**src/rtl/alu_op_sequencer.sv**
```systemverilog
// Drives registered operands/mode into a combinational ALU, samples c_in after SETTLE_CYCLES,
// and queues {result, mode} in a small FIFO. Define ALU_SEQ_CHECK_EN to build the result checker.
module alu_op_sequencer #(
  parameter int WIDTH         = 8,
  parameter int SETTLE_CYCLES = 2,
  parameter int FIFO_DEPTH    = 4
) (
  input  logic             clk,
  input  logic             rst_n,
  input  logic             cmd_valid,
  output logic             cmd_ready,
  input  logic [WIDTH-1:0] cmd_a,
  input  logic [WIDTH-1:0] cmd_b,
  input  logic [WIDTH-1:0] cmd_mode,
  output logic [WIDTH-1:0] a_out,
  output logic [WIDTH-1:0] b_out,
  output logic [WIDTH-1:0] mode_out,
  input  logic [WIDTH-1:0] c_in,
  output logic             rsp_valid,
  input  logic             rsp_ready,
  output logic [WIDTH-1:0] rsp_data,
  output logic [WIDTH-1:0] rsp_mode,
  output logic             rsp_err,
  output logic             busy,
  output logic             check_fail
);

  localparam int CNT_W = (SETTLE_CYCLES > 1) ? $clog2(SETTLE_CYCLES) : 1;
  localparam int PTR_W = (FIFO_DEPTH > 1) ? $clog2(FIFO_DEPTH) : 1;
  localparam int OCC_W = PTR_W + 1;

  typedef enum logic {IDLE, DRIVE} state_t;

  state_t           state_reg, state_next;
  logic [CNT_W-1:0] settle_reg;
  logic [PTR_W-1:0] wr_ptr, rd_ptr;
  logic [OCC_W-1:0] fifo_count;
  logic             fifo_full, accept, push, pop;

  logic [WIDTH-1:0] data_mem [FIFO_DEPTH];
  logic [WIDTH-1:0] mode_mem [FIFO_DEPTH];

  assign fifo_full = (fifo_count == OCC_W'(FIFO_DEPTH));
  assign accept    = cmd_valid && cmd_ready;
  assign push      = (state_reg == DRIVE) && (settle_reg == '0);
  assign pop       = rsp_valid && rsp_ready;

  always_ff @(posedge clk or negedge rst_n) begin
    if (!rst_n) state_reg <= IDLE;
    else        state_reg <= state_next;
  end

  always_comb begin
    state_next = state_reg;
    case (state_reg)
      IDLE:    if (accept) state_next = DRIVE;
      DRIVE:   if (settle_reg == '0) state_next = IDLE;
      default: state_next = IDLE;
    endcase
  end

  always_comb begin
    cmd_ready = 1'b0;
    busy      = 1'b0;
    case (state_reg)
      IDLE:    cmd_ready = !fifo_full;
      DRIVE:   busy = 1'b1;
      default: ;
    endcase
  end

  // Operands change only on accept so the ALU inputs stay stable between commands.
  always_ff @(posedge clk or negedge rst_n) begin
    if (!rst_n) begin
      settle_reg <= '0;
      a_out      <= '0;
      b_out      <= '0;
      mode_out   <= '0;
    end else if (accept) begin
      settle_reg <= CNT_W'(SETTLE_CYCLES - 1);
      a_out      <= cmd_a;
      b_out      <= cmd_b;
      mode_out   <= cmd_mode;
    end else if (state_reg == DRIVE && settle_reg != '0) begin
      settle_reg <= settle_reg - CNT_W'(1);
    end
  end

  always_ff @(posedge clk or negedge rst_n) begin
    if (!rst_n) begin
      wr_ptr     <= '0;
      rd_ptr     <= '0;
      fifo_count <= '0;
    end else begin
      if (push) wr_ptr <= wr_ptr + PTR_W'(1);
      if (pop)  rd_ptr <= rd_ptr + PTR_W'(1);
      case ({push, pop})
        2'b10:   fifo_count <= fifo_count + OCC_W'(1);
        2'b01:   fifo_count <= fifo_count - OCC_W'(1);
        default: ;
      endcase
    end
  end

  always_ff @(posedge clk) begin
    if (push) begin
      data_mem[wr_ptr] <= c_in;
      mode_mem[wr_ptr] <= mode_out;
    end
  end

  assign rsp_valid = (fifo_count != '0);
  assign rsp_data  = data_mem[rd_ptr];
  assign rsp_mode  = mode_mem[rd_ptr];

`ifdef ALU_SEQ_CHECK_EN
  logic [WIDTH-1:0] expected;
  logic             err;
  logic             err_mem [FIFO_DEPTH];
  logic             check_fail_reg;

  always_comb begin
    expected = '0;
    case (mode_out)
      WIDTH'(0): expected = a_out + b_out;
      WIDTH'(1): expected = a_out - b_out;
      WIDTH'(2): expected = b_out - a_out;
      WIDTH'(3): expected = a_out * b_out;
      WIDTH'(4): expected = a_out >> b_out;
      WIDTH'(5): expected = a_out << b_out;
      WIDTH'(6): expected = b_out >> a_out;
      WIDTH'(7): expected = b_out << a_out;
      default:   expected = WIDTH'(42);
    endcase
  end

  assign err = (c_in != expected);

  always_ff @(posedge clk) begin
    if (push) err_mem[wr_ptr] <= err;
  end

  always_ff @(posedge clk or negedge rst_n) begin
    if (!rst_n)            check_fail_reg <= 1'b0;
    else if (push && err)  check_fail_reg <= 1'b1;
  end

  assign rsp_err    = err_mem[rd_ptr];
  assign check_fail = check_fail_reg;
`else
  assign rsp_err    = 1'b0;
  assign check_fail = 1'b0;
`endif

endmodule

```
**config.mk**
```make
export PLATFORM = ihp-sg13g2
export DESIGN_NAME = alu_op_sequencer
export DESIGN_NICKNAME = d
export VERILOG_FILES = /design/src/rtl/alu_op_sequencer.sv
export SDC_FILE = /design/constraint.sdc
export NUM_CORES = 1
export LEC_CHECK = 0
export ABC_AREA = 1
export BUFFER_PORTS_ARGS = -buffer_cell sg13g2_buf_2
export CELL_PAD_IN_SITES_DETAIL_PLACEMENT = 1
export CELL_PAD_IN_SITES_GLOBAL_PLACEMENT = 1
export CORE_MARGIN = 20
export CORE_UTILIZATION = 49
export DETAILED_ROUTE_END_ITERATION = 16
export PLACE_DENSITY_LB_ADDON = 0.1
export SKIP_CTS_REPAIR_TIMING = 1
export SYNTH_ARGS = -nofsm -noshare
export SYNTH_HDL_FRONTEND = slang
export SYNTH_SLANG_ARGS = --single-unit
```
**constraint.sdc**
```tcl
create_clock -name clk -period 1.89 [get_ports clk]
set_input_delay 0.378 -clock clk [delete_from_list [all_inputs] [get_ports clk]]
set_output_delay 0.378 -clock clk [all_outputs]
set_load 0.01 [all_outputs]
```
-- Word-level counts from Yosys, hierarchy flattened
Memory sizes are Yosys's and may differ from the RTL's.
Index checks and enable logic that the tools add are counted.
- register bits: 33
- latch bits: 0
- bits in writable memories: 64
- bits in read-only memories: 0
- bits of input ports: 36
- output and inout bits: 45
- memories kept: 2
- add/sub/neg operators: 5
- multiply operators: 0
- div/mod/pow operators: 0
- magnitude comparators: 0
- equality and inequality tests: 3
- shift-type cells: 0
- muxes and demuxes: 10
- bitwise gates (word level): 2
- reduce and logical (&&, ||, !) cells: 8
- memories (name ; words ; width ; read ports ; clocked after Yosys merged registers in ; wr ports ; line ; text):
    data_mem ; 4 ; 8 ; 1 ; 0 ; 1 ; 40 ; logic [WIDTH-1:0] data_mem [FIFO_DEPTH];
    mode_mem ; 4 ; 8 ; 1 ; 0 ; 1 ; 41 ; logic [WIDTH-1:0] mode_mem [FIFO_DEPTH];
- operators by type and width (operator ; count):
    $mux W1 ; 8
    $pmux W3 S2 ; 1
    $add A2 B1 Y2 const B ; 2
    $logic_and A1 B1 Y1 ; 4
    $reduce_bool A2 Y1 ; 2
    $add A3 B1 Y3 const B ; 1
    $eq A3 B3 Y1 const B ; 1
    $reduce_bool A3 Y1 ; 1
    $sub A3 B1 Y3 const B ; 1
    $eq A2 B1 Y1 const B ; 1
    $eq A2 B2 Y1 const B ; 1
    $not A1 Y1 ; 2
    $pmux W1 S2 ; 1
    $logic_not A1 Y1 ; 1
    $sub A1 B1 Y1 const B ; 1

-- Longest topological paths before layout
Gate-level depths: netlist of run 1.
- depth in word-level cells: 6
- mapped depth: 7
- gate-level depth less buffers: 6

-- Worst setup path after synthesis of run 1
No wires, ideal clock.
- path type: reg2out
- start: reg rd_ptr[1]
- end: out rsp_data[1]
- data arrival time: 650 ps
- required time: 1512 ps
- path slack: 862 ps
- stages on the path, launching flop included: 6
- buffers on the path: 2
- cell sequence: dfrbpq_1 buf_2 inv_1 buf_2 a21oi_1 a22oi_1
- cells in the longest elaborated chain, start to end: 1
- ends and longest elaborated chain (what ; line ; text):
    start, declared ; 36 ; logic [PTR_W-1:0] wr_ptr, rd_ptr;
    start signal, assigned ; 96 ; if (pop) rd_ptr <= rd_ptr + PTR_W'(1);
    $mem_v2 Z4 W8 ; -- ;
    end, declared ; 21 ; output logic [WIDTH-1:0] rsp_data,
No other way between the ends.

-- Worst setup path in the final report of run 1
- start: reg rd_ptr[0]
- end: out rsp_mode[5]
- cells in the longest elaborated chain, start to end: 1
- ends and longest elaborated chain (what ; line ; text):
    $mem_v2 Z4 W8 ; -- ;
    end, declared ; 22 ; output logic [WIDTH-1:0] rsp_mode,
No other way between the ends.

==> results of run 1 <==
==> cells in the mapped netlist, drive strengths merged <==
master / count
nand2: 105
a22oi: 16
xor2: 1
a21oi: 41
nand3: 8
tiehi: 1
dfrbpq: 97
nor2: 12
o21ai: 66
mux2: 17
tielo: 1
inv: 25
xnor2: 4
nand4: 1
buf: 32
==> worst min-delay path, stage by stage <==
cell and delay (ps):
buf_2 50, nor2_1 30, a21oi_1 40
==> worst min-delay path by stage <==
stage	to	slack, ps
after global routing	mode_out[5]	190
after detailed placement	mode_mem[0][6]	280
after CTS	mode_out[5]	200
after global placement	data_mem[1][2]	280
after floorplan	data_mem[0][2]	270
final	mode_out[6]	220
==> logic make-up (layout without fill, tap and decap cells) <==
logic type | Yosys count | count (layout) | synth area share (%)
AO/OA/AOI/OAI | 123 | 123 | 14.5
XOR/XNOR | 5 | 5 | 0.918
buffers and inverters | 57 | 177 | 8.33
flip-flops | 97 | 97 | 60.1
multiplexers | 17 | 17 | 3.90
other | 2 | 66 | 0.184
AND/OR/NAND/NOR | 126 | 126 | 12.0
==> stage by stage <==
| step | instance area [um^2] | hold WS (ps) | cells | total power (W) | worst slack (ps) |
|---|---|---|---|---|---|
| after floorplan | 8370 | 267 | 491 | 0.00601 | 862 |
| after global placement | 8870 | 278 | 579 | 0.00674 | 592 |
| after detailed placement | 8870 | 283 | 579 | 0.00687 | 565 |
| after CTS | 9340 | 204 | 611 | 0.00806 | 190 |
| after global routing | 9340 | 192 | 611 | 0.00845 | 50.8 |
| final | 9340 | 222 | 611 | 0.00798 | 220 |
==> report_power, final <==
group	internal, W	switching, W
clock network	0.000662	0.000525
registers	0.00416	0.000358
logic	0.000950	0.00132
total	0.00578	0.00220
==> area by class of cell <==
class | count | area, um^2
tie | 66 | 479
fill | 1014 | 5990
clock inverter | 15 | 81.6
clock buffer | 17 | 392
timing repair buffer | 120 | 1010
multi-input combinational | 271 | 2480
inverter | 25 | 142
sequential | 97 | 4750
==> metal layers <==
metal   part of all wire [%]  GRT usage [%]
Metal2                    52           17.5
Metal3                    47           12.6
Metal4                  0.93              0
Metal5                     0              0
==> run metrics, run 1 <==
synthesis-to-layout area growth=18.2%; Die W=167 um; Top Ports=81; min Tclk post-route=1670 ps; crit path capture type=output port; cell taking the most area after synthesis=dfrbpq_1; unrepaired setup endpoints after global routing=false; share of the clock period used by the worst path=88.3%; die height=roughly 170 um; CP Cell Sequence=inv_1 -> buf_1 -> buf_1 -> nand2_1 -> a22oi_1 -> buf_2; GR Util All Layers=7.40%; Ys Warns=1; Register-to-Register Setup Slack=590 ps; Worst path most repeated cell=buf_1; syn avg cell area=18.5 um^2; largest net degree at the start of global routing=17; Pleak=between 300 and 400 nW; Syn Inst Count=427; TNS Setup=0 ps; CTS clk-pin slew, worst paths=40 ps; arrival time at the worst endpoint=around 1300 ps; commonest non-fill, non-tap cell in the layout=nand2_1; RePlAce Congestion=0.570; Worst Min Path Start=cmd_mode[6]; max-cap viol count=0; CTS tree=done; Fin Clk Skew=3.57 ps; WP data required=~1500 ps; vias in the first global route=3654; 1st-pass router iterations=4; IO buf count=78; Tap Count=0; CP Launch Point=rd_ptr[0]; Metal2 WL=7790 um; Largest regs=data_mem: 32 flops, mode_mem: 32 flops; Synth Register Bits=97; Crit Path Class=flop to output port; grt ovf=0; antenna cells=0; CTS buffer count=17; row cnt=32; Via density=between 5 and 6; DP HPWL=11700 um; share of layout cells above drive strength 1=around 17%; Slew Viols, Final=0; Routed WL per cell=24.6 um; CTS H-tree lvls=4; commonest cells after routing, fill and taps aside=nand2_1 (102), dfrbpq_1 (97), buf_2 (79), o21ai_1 (66), tiehi (64); sequential area share after synthesis=60.1%; Starting Density=~52%; first-pass GRT wire length=23600 um; synthesized area=7910 um^2; cell family with most CP delay=buffers and inverters; Crit path depth=6; Final Setup Violations=0; crit start category=flop; CTS root buf=buf_4; total die area=~28000 um^2; status=finished, violations left; Tightest Pin Transition=362 ps; fmax=0.599 GHz; highest net fanout along the worst path=8; Worst-Skew Late Latency=340 ps; Vias=3311; routed wire length=15000 um; Hold Path Class=input port to flop; Slew HR=85.6%; FF-to-FF path depth=7; worst setup path endpoint=rsp_mode[5]; pins over their fanout limit=1; initial DRC count=93; Min-Delay Path Depth=3; drc violations=0; initial antenna violation count=0; core area=between 15000 and 20000 um^2; Synth top area share=between 60% and 70%; Max Root-Sink Buffers=2; Buf/Inv on CP=4; clk sinks=97; Netlist cell types=22; Final #Nets=about 630; top area cells in the synthesized netlist=dfrbpq_1 (60%), nand2_1 (9.4%), o21ai_1 (7.6%); Metal4 WL post-DR=140 um; R2R Path Start=state_reg; failing checks=max-fanout violations; Final Hold Vio Count=0; Worst VDD drop=between 10 and 15 mV; Slowest cell on crit path=dfrbpq_1; Critical Path Max Stage Delay=210 ps; remaining antenna violation count after routing=0; reg2reg end=data_mem[1][6]; Power Dens Cells=between 800 and 900 nW/um^2; Util after Layout=between 60% and 70%; DR WL Metal3=7100 um
No activity file was read; power rests on OpenSTA's default activity.
==> inputs of run 2 (changes only) <==
Settings changed: PLACE_DENSITY from default to 0.95, PLACE_DENSITY_LB_ADDON 0.1 to default, SKIP_CTS_REPAIR_TIMING 1 to default.
==> run 2 against run 1 <==
Effect of this change: the flow still finishes with violations (max-fanout violations); global-route usage rose by 1.4 points; sequential share of layout area rose by 0.16 points; worst hold slack barely moved; non-clock buffer count fell by 4; combinational power rose by 4%; sequential power rose by 2%; critical path depth fell by 1; critical endpoint is now rsp_mode[7].
==> run metrics, run 2 (synthesis gave the netlist of run 1 again) <==
Critical Path Max Stage Delay=250 ps (+40 ps); 1st-pass router iterations=4 (unchanged); core area=15300 um^2 (unchanged); Crit Path Class=flop to output port; vias in the first global route=3788 (+3.7%); Top Ports=81 (unchanged); arrival time at the worst endpoint=1360 ps (+70 ps); Slew Viols, Final=0 (unchanged); largest net degree at the start of global routing=17 (unchanged); Final Setup Violations=0 (unchanged); routed wire length=17900 um (+19%); highest net fanout along the worst path=8 (unchanged); share of layout cells above drive strength 1=17.0% (+0.11 points); worst hold slack=223 ps (+0.453 ps); total die area=27900 um^2 (unchanged); initial antenna violation count=0 (unchanged); drc violations=0 (unchanged); WP data required=1510 ps (about the same); FF-to-FF path depth=5 (-2); # Post-CTS Setup Buffers=0; GR Util All Layers=8.78% (+1.4 points); crit path capture type=output port; Power Dens Cells=877 nW/um^2 (+2.7%); CP Cell Sequence=buf_1 -> buf_1 -> a21oi_1 -> a22oi_1 -> buf_2; Vias=3559 (+7.5%); status=finished, violations left; hold-critical path endpoint=mode_out[6]; Max Root-Sink Buffers=2 (unchanged); Worst-Skew Late Latency=340 ps (about the same); Hold Path Class=input port to flop; Final Worst Setup Slack=149 ps (-71.6 ps); commonest cells after routing, fill and taps aside=nand2_1 (102), dfrbpq_1 (97), buf_2 (79), o21ai_1 (66), tiehi (64); CTS H-tree lvls=4 (unchanged); die height=167 um (unchanged); Routed WL per cell=29.5 um (+20%); CTS clk-pin slew, worst paths=40 ps (about the same); RePlAce Congestion=0.585 (+2.6%); Via density=5.86 (+8.2%); DP HPWL=13000 um (+10%); Final #Nets=630 (-0.63%); DP Worst Slack=548 ps (-17.0 ps); clock power share=14.8% (about the same); final-layout fill cell count=1016 (+0.20%); R2R Path Start=state_reg; initial DRC count=230 (+150%); Worst path most repeated cell=buf_1; NetSw=0.00240 W (+8.8%); unrepaired setup endpoints after global routing=false; Final Hold Vio Count=0 (unchanged); share of the clock period used by the worst path=92.1% (+3.8 points); fmax=0.574 GHz (-4.1%); CTS tree=done; max-cap viol count=0 (unchanged); TNS Setup=0 ps (unchanged); Slew HR=83.4% (-2.2 points); Sw Share=29.3% (+1.7 points); Min-Delay Path Depth=3 (unchanged); first-pass GRT wire length=27700 um (+17%); hold buffer count at cts=0; Slowest cell on crit path=dfrbpq_1; Starting Density=51.6% (unchanged); CTS root buf=buf_4; CTS buffer count=17 (unchanged); commonest non-fill, non-tap cell in the layout=nand2_1; Internal Dissipation=0.00577 W (-0.11%); grt ovf=0 (unchanged); pins over their fanout limit=1 (unchanged); Largest regs=data_mem: 32 flops, mode_mem: 32 flops; Fin Clk Skew=11.6 ps (+8.00 ps); total power=0.00817 W (+2.3%); row cnt=32 (unchanged); min Tclk post-route=1740 ps (+71.6 ps); failing checks=max-fanout violations; Worst Min Path Start=cmd_mode[6]; crit start category=flop; Gate power share=28.9% (+0.4 points); synthesis-to-layout area growth=17.8%; clk sinks=97 (unchanged); antenna cells=0 (unchanged); reg2reg end=data_mem[0][7]; remaining antenna violation count after routing=0 (unchanged); Worst VDD drop=12.1 mV (+6.3%); CTS resizes=0; power share of the sequential group=56.3% (-0.4 points); Die W=167 um (unchanged); Tightest Pin Transition=416 ps (+54.5 ps); Register-to-Register Setup Slack=490 ps (-100 ps); IO buf count=78 (unchanged); Pleak=362 nW (-0.55%); Tap Count=0 (unchanged)
[run 2: cell count changes in the layout (fill, tap and decap cells not counted)]
cell   previous run  this run
buf_1            41        37
[run 2: power by group through the flow]
stage | logic, W | registers, W | clock network, W
floorplan | 0.00152 | 0.00449 | 0
global placement | 0.00217 | 0.00454 | 0
detailed placement | 0.00233 | 0.00460 | 0
CTS | 0.00240 | 0.00460 | 0.00123
global route | 0.00265 | 0.00467 | 0.00131
finish | 0.00236 | 0.00460 | 0.00121
[run 2: area by class of cell]
cell class	count	area, um^2	share of cell area (%)
inverter	25	142	1.52
clock inverter	15	81.6	0.877
clock buffer	17	392	4.21
tie	66	479	5.14
timing repair buffer	116	985	10.6
sequential	97	4750	51.0
multi-input combinational	271	2480	26.7
[run 2: metal layers]
layer	track usage, %	wire length, um	up-vias
Metal3	12.2	7140	86
Metal5	0	3	-
Metal2	24.4	10200	1688
Metal4	0	530	2
Metal1	-	-	1783
[run 2: critical path, delay by kind of cell, from the launching register on]
| family | cells | cell delay [ps] |
|---|---|---|
| buf+inv | 3 | 540 |
| flops | 1 | 250 |
| compound gates | 2 | 240 |
[run 2: worst max path at each step]
stage,start,to
4_1_cts,rd_ptr[0],rsp_mode[7]
3_3_place_gp,rd_ptr[1],rsp_data[5]
3_5_place_dp,state_reg,data_mem[2][2]
2_1_floorplan,rd_ptr[1],rsp_data[1]
5_1_grt,rd_ptr[0],rsp_mode[7]
6_report,rd_ptr[0],rsp_mode[7]
[run 2: stage by stage]
stage	area, um^2	cells	utilization (%)
4_1_cts	9310	607	60.8
3_3_place_gp	8840	575	57.7
6_report	9310	607	60.8
3_5_place_dp	8840	575	57.7
2_1_floorplan	8370	491	-
5_1_grt	9310	607	60.8
